<file path="config.mk">
export PLATFORM = asap7
export DESIGN_NAME = se_lookup_arbiter
export DESIGN_NICKNAME = d
export VERILOG_FILES = /design/src/rtl/se_lookup_arbiter.sv
export SDC_FILE = /design/constraint.sdc
export NUM_CORES = 1
export LEC_CHECK = 0
export ABC_CLOCK_PERIOD_IN_PS = 468
export CORE_AREA = 1 1 27.2 27.4
export CORNER = TC
export DETAILED_ROUTE_END_ITERATION = 8
export DIE_AREA = 0 0 28.2 28.4
export DONT_BUFFER_PORTS = 1
export SETUP_SLACK_MARGIN = 40.0
export SLEW_MARGIN = 20
export SYNTH_ARGS = -nofsm -noshare
export SYNTH_HDL_FRONTEND = slang
export SYNTH_SLANG_ARGS = --single-unit
</file>
<file path="constraint.sdc">
# times in ps, capacitances in fF
create_clock -name clk -period 468 [get_ports clk]
set_clock_uncertainty 5 [all_clocks]
set_input_delay 93.6 -clock clk [delete_from_list [all_inputs] [get_ports clk]]
set_output_delay 93.6 -clock clk [all_outputs]
set_load 5 [all_outputs]
</file>
<file path="src/rtl/se_lookup_arbiter.sv">
// Round-robin arbiter that shares one search engine among N_REQ frame-processor
// requesters, each owning a single capture slot for its pending lookup.
module se_lookup_arbiter #(
  parameter int N_REQ   = 4,
  parameter int TIMEOUT = 64
) (
  input  logic                clk,
  input  logic                rstn,
  input  logic [N_REQ-1:0]    rq_req,
  input  logic [48*N_REQ-1:0] rq_mac,
  input  logic [10*N_REQ-1:0] rq_hash,
  input  logic [N_REQ-1:0]    rq_source,
  input  logic [16*N_REQ-1:0] rq_portmap,
  output logic [N_REQ-1:0]    rq_ack,
  output logic [N_REQ-1:0]    rq_nak,
  output logic [15:0]         rq_result,
  output logic                se_req,
  output logic [47:0]         se_mac,
  output logic [9:0]          se_hash,
  output logic                se_source,
  output logic [15:0]         source_portmap,
  input  logic                se_ack,
  input  logic                se_nak,
  input  logic [15:0]         se_result,
  output logic [N_REQ-1:0]    pending,
  output logic [N_REQ-1:0]    ovf_err,
  output logic                to_err,
  output logic [1:0]          dbg_state
);

  localparam int IW = (N_REQ > 1) ? $clog2(N_REQ) : 1;
  localparam int TW = $clog2(TIMEOUT + 1);

  // Handshake: rq_req is a one-cycle request pulse with no back-pressure; each
  // accepted request completes with exactly one one-cycle rq_ack or rq_nak.
  // se_req is a one-cycle pulse; the engine answers with se_ack/se_nak, which
  // are only honoured while the arbiter is waiting for that answer.
  typedef enum logic [1:0] {
    S_IDLE  = 2'd0,
    S_ISSUE = 2'd1,
    S_WAIT  = 2'd2,
    S_RESP  = 2'd3
  } state_t;

  state_t            state_q;
  logic [IW-1:0]     win_q;
  logic [IW-1:0]     last_grant_q;
  logic [TW-1:0]     timer_q;

  logic              se_req_q;
  logic [47:0]       se_mac_q;
  logic [9:0]        se_hash_q;
  logic              se_source_q;
  logic [15:0]       se_portmap_q;
  logic [N_REQ-1:0]  rq_ack_q;
  logic [N_REQ-1:0]  rq_nak_q;
  logic [15:0]       rq_result_q;
  logic              to_err_q;

  logic [47:0]       slot_mac_q     [N_REQ];
  logic [9:0]        slot_hash_q    [N_REQ];
  logic              slot_source_q  [N_REQ];
  logic [15:0]       slot_portmap_q [N_REQ];
  logic [N_REQ-1:0]  pending_q;
  logic [N_REQ-1:0]  pending_d;
  logic [N_REQ-1:0]  ovf_q;

  logic [N_REQ-1:0]  release_vec;
  logic [N_REQ-1:0]  accept;
  logic [N_REQ-1:0]  drop;
  logic [N_REQ-1:0]  win_onehot;
  logic              pick_valid;
  logic [IW-1:0]     pick_idx;
  logic [IW-1:0]     cand;

  // The slot of the current winner is freed during its RESP cycle, so a new
  // request from the same requester in that cycle is accepted cleanly.
  always_comb begin
    release_vec = '0;
    if (state_q == S_RESP) release_vec[win_q] = 1'b1;
  end

  assign accept     = rq_req & (~pending_q | release_vec);
  assign drop       = rq_req & pending_q & ~release_vec;
  assign pending_d  = (pending_q & ~release_vec) | accept;
  assign win_onehot = N_REQ'(1) << win_q;

  always_comb begin
    pick_valid = 1'b0;
    pick_idx   = '0;
    cand       = '0;
    for (int k = 1; k <= N_REQ; k++) begin
      cand = IW'((int'(last_grant_q) + k) % N_REQ);
      if (!pick_valid && pending_q[cand]) begin
        pick_valid = 1'b1;
        pick_idx   = cand;
      end
    end
  end

  always_ff @(posedge clk or negedge rstn) begin
    if (!rstn) begin
      for (int i = 0; i < N_REQ; i++) begin
        slot_mac_q[i]     <= '0;
        slot_hash_q[i]    <= '0;
        slot_source_q[i]  <= 1'b0;
        slot_portmap_q[i] <= '0;
      end
      pending_q <= '0;
      ovf_q     <= '0;
    end else begin
      for (int i = 0; i < N_REQ; i++) begin
        if (accept[i]) begin
          slot_mac_q[i]     <= rq_mac[48*i +: 48];
          slot_hash_q[i]    <= rq_hash[10*i +: 10];
          slot_source_q[i]  <= rq_source[i];
          slot_portmap_q[i] <= rq_portmap[16*i +: 16];
        end
      end
      pending_q <= pending_d;
      ovf_q     <= ovf_q | drop;
    end
  end

  always_ff @(posedge clk or negedge rstn) begin
    if (!rstn) begin
      state_q      <= S_IDLE;
      win_q        <= '0;
      last_grant_q <= IW'(N_REQ - 1);
      timer_q      <= '0;
      se_req_q     <= 1'b0;
      se_mac_q     <= '0;
      se_hash_q    <= '0;
      se_source_q  <= 1'b0;
      se_portmap_q <= '0;
      rq_ack_q     <= '0;
      rq_nak_q     <= '0;
      rq_result_q  <= '0;
      to_err_q     <= 1'b0;
    end else begin
      se_req_q    <= 1'b0;
      rq_ack_q    <= '0;
      rq_nak_q    <= '0;
      rq_result_q <= '0;
      case (state_q)
        S_IDLE: begin
          if (pick_valid) begin
            win_q        <= pick_idx;
            se_mac_q     <= slot_mac_q[pick_idx];
            se_hash_q    <= slot_hash_q[pick_idx];
            se_source_q  <= slot_source_q[pick_idx];
            se_portmap_q <= slot_portmap_q[pick_idx];
            se_req_q     <= 1'b1;
            state_q      <= S_ISSUE;
          end
        end
        S_ISSUE: begin
          timer_q <= TW'(1);
          state_q <= S_WAIT;
        end
        S_WAIT: begin
          // An ack wins over a simultaneous nak and over the final timer tick.
          if (se_ack) begin
            rq_ack_q    <= win_onehot;
            rq_result_q <= se_result;
            state_q     <= S_RESP;
          end else if (se_nak) begin
            rq_nak_q    <= win_onehot;
            rq_result_q <= se_result;
            state_q     <= S_RESP;
          end else if (timer_q == TW'(TIMEOUT)) begin
            rq_nak_q <= win_onehot;
            to_err_q <= 1'b1;
            state_q  <= S_RESP;
          end else begin
            timer_q <= timer_q + 1'b1;
          end
        end
        S_RESP: begin
          last_grant_q <= win_q;
          state_q      <= S_IDLE;
        end
        default: state_q <= S_IDLE;
      endcase
    end
  end

  assign rq_ack         = rq_ack_q;
  assign rq_nak         = rq_nak_q;
  assign rq_result      = rq_result_q;
  assign se_req         = se_req_q;
  assign se_mac         = se_mac_q;
  assign se_hash        = se_hash_q;
  assign se_source      = se_source_q;
  assign source_portmap = se_portmap_q;
  assign pending        = pending_q;
  assign ovf_err        = ovf_q;
  assign to_err         = to_err_q;
  assign dbg_state      = state_q;

  a_se_req_pulse: assert property (@(posedge clk) disable iff (!rstn)
    se_req_q |=> !se_req_q);
  a_resp_pulse: assert property (@(posedge clk) disable iff (!rstn)
    (|(rq_ack_q | rq_nak_q)) |=> !(|(rq_ack_q | rq_nak_q)));
  a_resp_onehot: assert property (@(posedge clk) disable iff (!rstn)
    $onehot0(rq_ack_q | rq_nak_q));

endmodule

</file>
==> reports/metrics.yaml, run 1 <==
setup_ws_ps: 37.4
chipHeight_um: 28.4
drt-pass1-iter-count: 7
drt_iter0_markers: 623
grt_max_degree: 146
wl_per_cell_um: 2.70
power.leakage_nw: 221
grt_use_total_pct: 11.8
gp_congestion: 0.586
coreArea_um2: 685
synth.distinct_cells: 34
multi_input_area_um2: 123
layout-drive-gt1-share_pct: 25.5
cp_slowest_stage_delay_ps: 77
synthFlopType: "DFFASRHQNx1"
max_cap_violations: 0
cts_max_level: 1
portBuffers: 0
cts_root_buffer: "BUFx8"
max_slew_margin_pct: -27.4
start_util_pct: 45.5
violations: "hold timing, slew limit"
worst_pin_slew_ps: 408
cts_tree: "done"
viasPerCell: 7.44
netlist_area_um2: 312
max_freq_mhz: 2320
synth_top_cells_by_count: "DFFASRHQNx1 (422), INVx1 (344), AO21x1 (308)"
grt_pass1_vias: 20335
area_growth_pct: 17.1
netlist.area_leader.share_pct: 51.4
grt_pass1_wl_um: 11900
wl_um: 8150
peakVddDrop_mv: 7.98
path_cells: "INVx2, AO221x2, AOI22x1, BUFx10, BUFx24, OA22x2, OA221x2"
routed-via-count: 22423
drc: 0
cellPowerDensity_nw_per_um2: 16300
tns_ps: 0
clk_latency_ps: 99
die_area_um2: 801
grt.overflow.total: 0
run_status: "complete, but fails checks"
clockBufferDepth: 3
dp_hpwl_um: 5340
cp-startpoint: "pending[3]"
cp.arrival_ps: 511
period_minus_slack_ps: 431
synth_most_common_cell: "DFFASRHQNx1"
numCtsBuffers: 25
holdWs_ps: -6.23
crit_fanout: 68
path_clk_slew_ps: 18
netlist_instances: 2094
min_period_over_period_pct: 92.0
setup_violations: 0
regArea_um2: 160
die_w_um: 28.2
yosysSeqAreaShare_pct: 51.4
critPathTopFamily: "compound AO/OA/AOI/OAI gates"
endpoint_kind: "register"
synthArstFlopShare_pct: 100
rsz0062_at_grt: "false"
n_fill_cell: 3459
r2r.worst_path.cells: 7
antenna_left: 0
critPathSlowestCell: "DFFASRHQNx1"
r2r_start: "pending[3]"
ys_ff_latch: 422
crit_type: "reg2reg"
rows: 97
syn_area_per_cell_um2: 0.149
required_ps: 549
clock-sinks: 422
yosysWarnings: 1
cp-start-kind: "register"
worstHoldPathType: "in2async"
worst-path-stages: 7
io_pins: 435
dpl_worst_slack_ps: 105
synth_top_area_cell: "DFFASRHQNx1"
final_hold_viol_count: 8
final-max-slew-violation-count: 76
cp_num_buf_inv: 3
n_antenna_cell: 0
nNetsFinal: 3076
synthTopCellsByArea: "DFFASRHQNx1 (51%), AO21x1 (8.6%), NOR2x1 (6.5%), OA221x2 (5.5%), INVx1 (4.8%)"
[where the power goes]
part	total, mW	internal, mW	switching, mW
sequential	2.12	1.77	0.354
combinational	3.00	1.43	1.57
clock	0.818	0.414	0.404
total	5.94	3.61	2.33
[worst paths after layout]
check	end	slack, ps
worst min-delay path	slot_mac_q[79]	-6
worst max-delay path	se_mac[24]	37
max in group asynchronous	last_grant_q[0]	320
worst min register to register	to_err	52
worst max register to register	se_mac[24]	37
min in group clk	slot_mac_q[28]	4
[cell families (layout without fill, tap and decap cells)]
group                     Yosys count  after routing  share of synthesized area, %
and+or+nand+nor                   511            511                          14.4
other                               1            422                        0.0140
AOI/OAI and AO/OA                 641            641                          25.0
xor gates and xnor gates            2              2                         0.103
DFF                               422            422                          51.4
buffers and inverters             517            773                          9.12
[layer usage]
layer / GRT usage [%] / vias to the layer above / wire [um]
M7: 0 / - / 0
M6: 0 / 0 / 0
M5: 3.59 / 4 / 449
M4: 3.89 / 339 / 1050
M3: 23.6 / 1746 / 3870
M2: 26.8 / 12530 / 2780
M1: - / 7804 / -
[area by class of cell]
class	instances	area share, %
Multi-Input combinational cell	1154	33.7
Inverter	348	4.20
Tie cell	422	5.06
Clock buffer	32	2.43
Sequential cell	422	43.8
Tap cell	243	1.94
Timing Repair Buffer	379	8.37
Clock inverter	14	0.416
[stage by stage]
| step | instances | instance area (um^2) | utilization, % | power (mW) |
|---|---|---|---|---|
| CTS | 2969 | 361 | 52.8 | 5.91 |
| detailed placement | 2633 | 330 | 48.1 | 5.04 |
| global route | 3014 | 365 | 53.3 | 6.13 |
| floorplan | 2515 | 330 | - | 4.75 |
| finish | 3014 | 365 | 53.3 | 5.94 |
| global placement | 2633 | 330 | 48.1 | 5.01 |
[state kept, by name, indices dropped and copies added (netlist names)]
name,flops
dbg_state,2
last_grant_q,2
ovf_err,4
pending,4
rq_ack,4
rq_nak,4
rq_result,16
se_hash,10
se_mac,48
se_req,1
se_source,1
slot_hash_q,40
slot_mac_q,192
slot_portmap_q,64
slot_source_q,4
source_portmap,16
timer_q,7
to_err,1
win_q,2
[placed cells by master, fill, tap and decap left out, types with 22 or more instances in the layout]
| cell type | count |
|---|---|
| AND3x1 | 79 |
| AO21x1 | 308 |
| DFFASRHQNx1 | 422 |
| TIEHIx1 | 422 |
| OA221x2 | 74 |
| OA22x2 | 75 |
| AO221x1 | 76 |
| AND2x2 | 23 |
| BUFx2 | 330 |
| NOR2x1 | 233 |
| BUFx3 | 30 |
| BUFx16f | 22 |
| INVx1 | 344 |
| NAND2x1 | 155 |
| OA21x2 | 89 |
[what timing repair did]
item | CTS | global route
setup buffers | 0 | 4
hold buffers | 290 | 40
endpoints found under the hold margin | 431 | 39
endpoints found under the setup margin | 0 | 16
Power figures use the tool's default switching activity.
==> inputs of run 2 (changes only) <==
--- a/config.mk
+++ b/config.mk
@@ -5,7 +5,7 @@
 export SDC_FILE = /design/constraint.sdc
 export NUM_CORES = 1
 export LEC_CHECK = 0
-export ABC_CLOCK_PERIOD_IN_PS = 468
+export ABC_CLOCK_PERIOD_IN_PS = 450
 export CORE_AREA = 1 1 27.2 27.4
 export CORNER = TC
 export DETAILED_ROUTE_END_ITERATION = 8
==> constraint.sdc (replaced) <==
# times in ps, capacitances in fF
create_clock -name clk -period 450 [get_ports clk]
set_clock_uncertainty 5 [all_clocks]
set_input_delay 90 -clock clk [delete_from_list [all_inputs] [get_ports clk]]
set_output_delay 90 -clock clk [all_outputs]
set_load 5 [all_outputs]
==> run 2 against run 1 <==
The run now ends clean. Flip-flop and latch count is the same. Count of clock-buffer cells in the layout grew 3. Clock power grew 2%. Setup slack gained 2.8 ps. Critical path type unchanged. Largest power group unchanged.
==> reports/metrics.yaml, run 2 (same netlist as run 1, synthesis figures left out) <==
r2r_slack_ps: 40
cts_max_level: 1
n_antenna_cell: 0
rsz0062_at_grt: "false"
coreArea_um2: 685
grt_use_total_pct: 12.1
min_period_over_period_pct: 91.0
die_w_um: 28.2
worstHoldPathType: "in2async"
clkPwrFrac_pct: 13.4
clk_latency_ps: 99
portBuffers: 0
endpoint_kind: "register"
clock-sinks: 422
io_pins: 435
grt.overflow.total: 0
wl_per_cell_um: 2.75
largest_reg_flops: 192
clockBufferDepth: 3
max_freq_mhz: 2440
power.leakage_nw: 223
drt_iter0_markers: 821
path_clk_slew_ps: 17
grt_pass1_vias: 20838
antenna_left: 0
setup_violations: 0
numCtsBuffers: 25
final-max-slew-violation-count: 0
viasPerCell: 7.48
grt_max_degree: 146
largest_register: "slot_mac_q"
period_minus_slack_ps: 410
tns_ps: 0
cp.arrival_ps: 489
reg2reg_to: "se_mac[7]"
wl_um: 8320
cellPowerDensity_nw_per_um2: 17000
postLayoutCellArea_um2: 366
drt-pass1-iter-count: 5
chipHeight_um: 28.4
max_slew_margin_pct: 5.18
comb_power_share_pct: 51.1
gp_congestion: 0.581
run_status: "finished, final reports clean"
rows: 97
post-cts-setup-buffers: 0
intPower_mw: 3.79
cts_root_buffer: "BUFx8"
crit_fanout: 53
place_area_um2: 329
peakVddDrop_mv: 7.58
r2r.worst_path.cells: 7
final_cell_mix: "DFFASRHQNx1 (422), TIEHIx1 (422), BUFx2 (358)"
nNetsFinal: 3091
final_hold_viol_count: 0
crit_type: "reg2reg"
r2r_start: "pending[1]"
area_growth_pct: 17.5
cp-start-kind: "register"
layout-drive-gt1-share_pct: 25.9
switchingPower_mw: 2.43
die_area_um2: 801
p_sw_share_pct: 39.1
start_util_pct: 45.5
grt_pass1_wl_um: 12200
cts_tree: "done"
routed-via-count: 22651
worst_pin_slew_ps: 303
seqPwrFrac_pct: 35.5
required_ps: 530
dp_hpwl_um: 5350
max_cap_violations: 0
drc: 0
## run 2: cell count changes in the layout (fill, tap and decap cells not counted), sizes merged
cell | before | now
INV | 361 | 357
CKINVDC | 1 | 0
BUF | 411 | 429
## run 2: per-layer routing
layer | GRT usage (%) | vias to the layer above | wire length (um)
M3 | 24.5 | 1773 | 4000
M5 | 3.84 | 10 | 443
M1 | - | 7832 | -
M7 | 0 | - | 3
M4 | 3.48 | 379 | 1030
M6 | 0 | 4 | 5
M2 | 27.7 | 12653 | 2830
## run 2: layout make-up
cell class              count  area (um^2)
fillers                  3578          319
flip-flops and latches    422          160
multi-input cells        1154          123
repair buffers            394         32.1
tie cells                 422         18.5
inverters                 348         15.3
clock buffers              35         9.16
well taps                 243         7.09
clock inverters             9        0.758
## run 2: worst max-delay path: stages (launching register included)
cell and delay [ps]:
DFFASRHQNx1 85, INVx3 30, AO221x2 44, AOI22x1 18, BUFx6f 36, BUFx24 49, OA22x2 45, OA221x2 37
## run 2: metrics by stage
step / utilization [%] / hold WS [ps] / worst slack (ps) / power (mW) / instances
floorplan: - / 48.6 / 139 / 4.94 / 2515
global placement: 48.1 / 51.0 / 55.5 / 5.24 / 2625
detailed placement: 48.1 / 51.1 / 53.8 / 5.27 / 2625
CTS: 53.2 / 0.00712 / 51.3 / 6.20 / 3007
global route: 53.5 / -0.420 / 41.7 / 6.42 / 3027
finish: 53.5 / 0.337 / 40.3 / 6.21 / 3027
## run 2: power groups by stage
stage	clock network [mW]	logic (mW)	registers (mW)
6_report	0.835	3.17	2.21
5_1_grt	0.873	3.32	2.23
4_1_cts	0.840	3.15	2.21
3_5_place_dp	0	3.05	2.23
3_3_place_gp	0	3.02	2.22
2_1_floorplan	0	2.78	2.17
## run 2: repair_timing
item	CTS	global route
hold buffers	338	19
endpoints found under the hold margin	439	19
setup endpoints to repair	11	5
## run 2: how the worst max path moves through the flow
stage / from / endpoint / slack (ps) / depth (start not counted)
global placement: pending[1] / se_mac[9] / 55 / 6
detailed placement: pending[1] / se_mac[10] / 54 / 6
finish: pending[1] / se_mac[7] / 40 / 7
CTS: pending[1] / se_mac[10] / 51 / 6
global route: pending[1] / se_mac[14] / 42 / 7
floorplan: pending[1] / se_mac[37] / 139 / 7
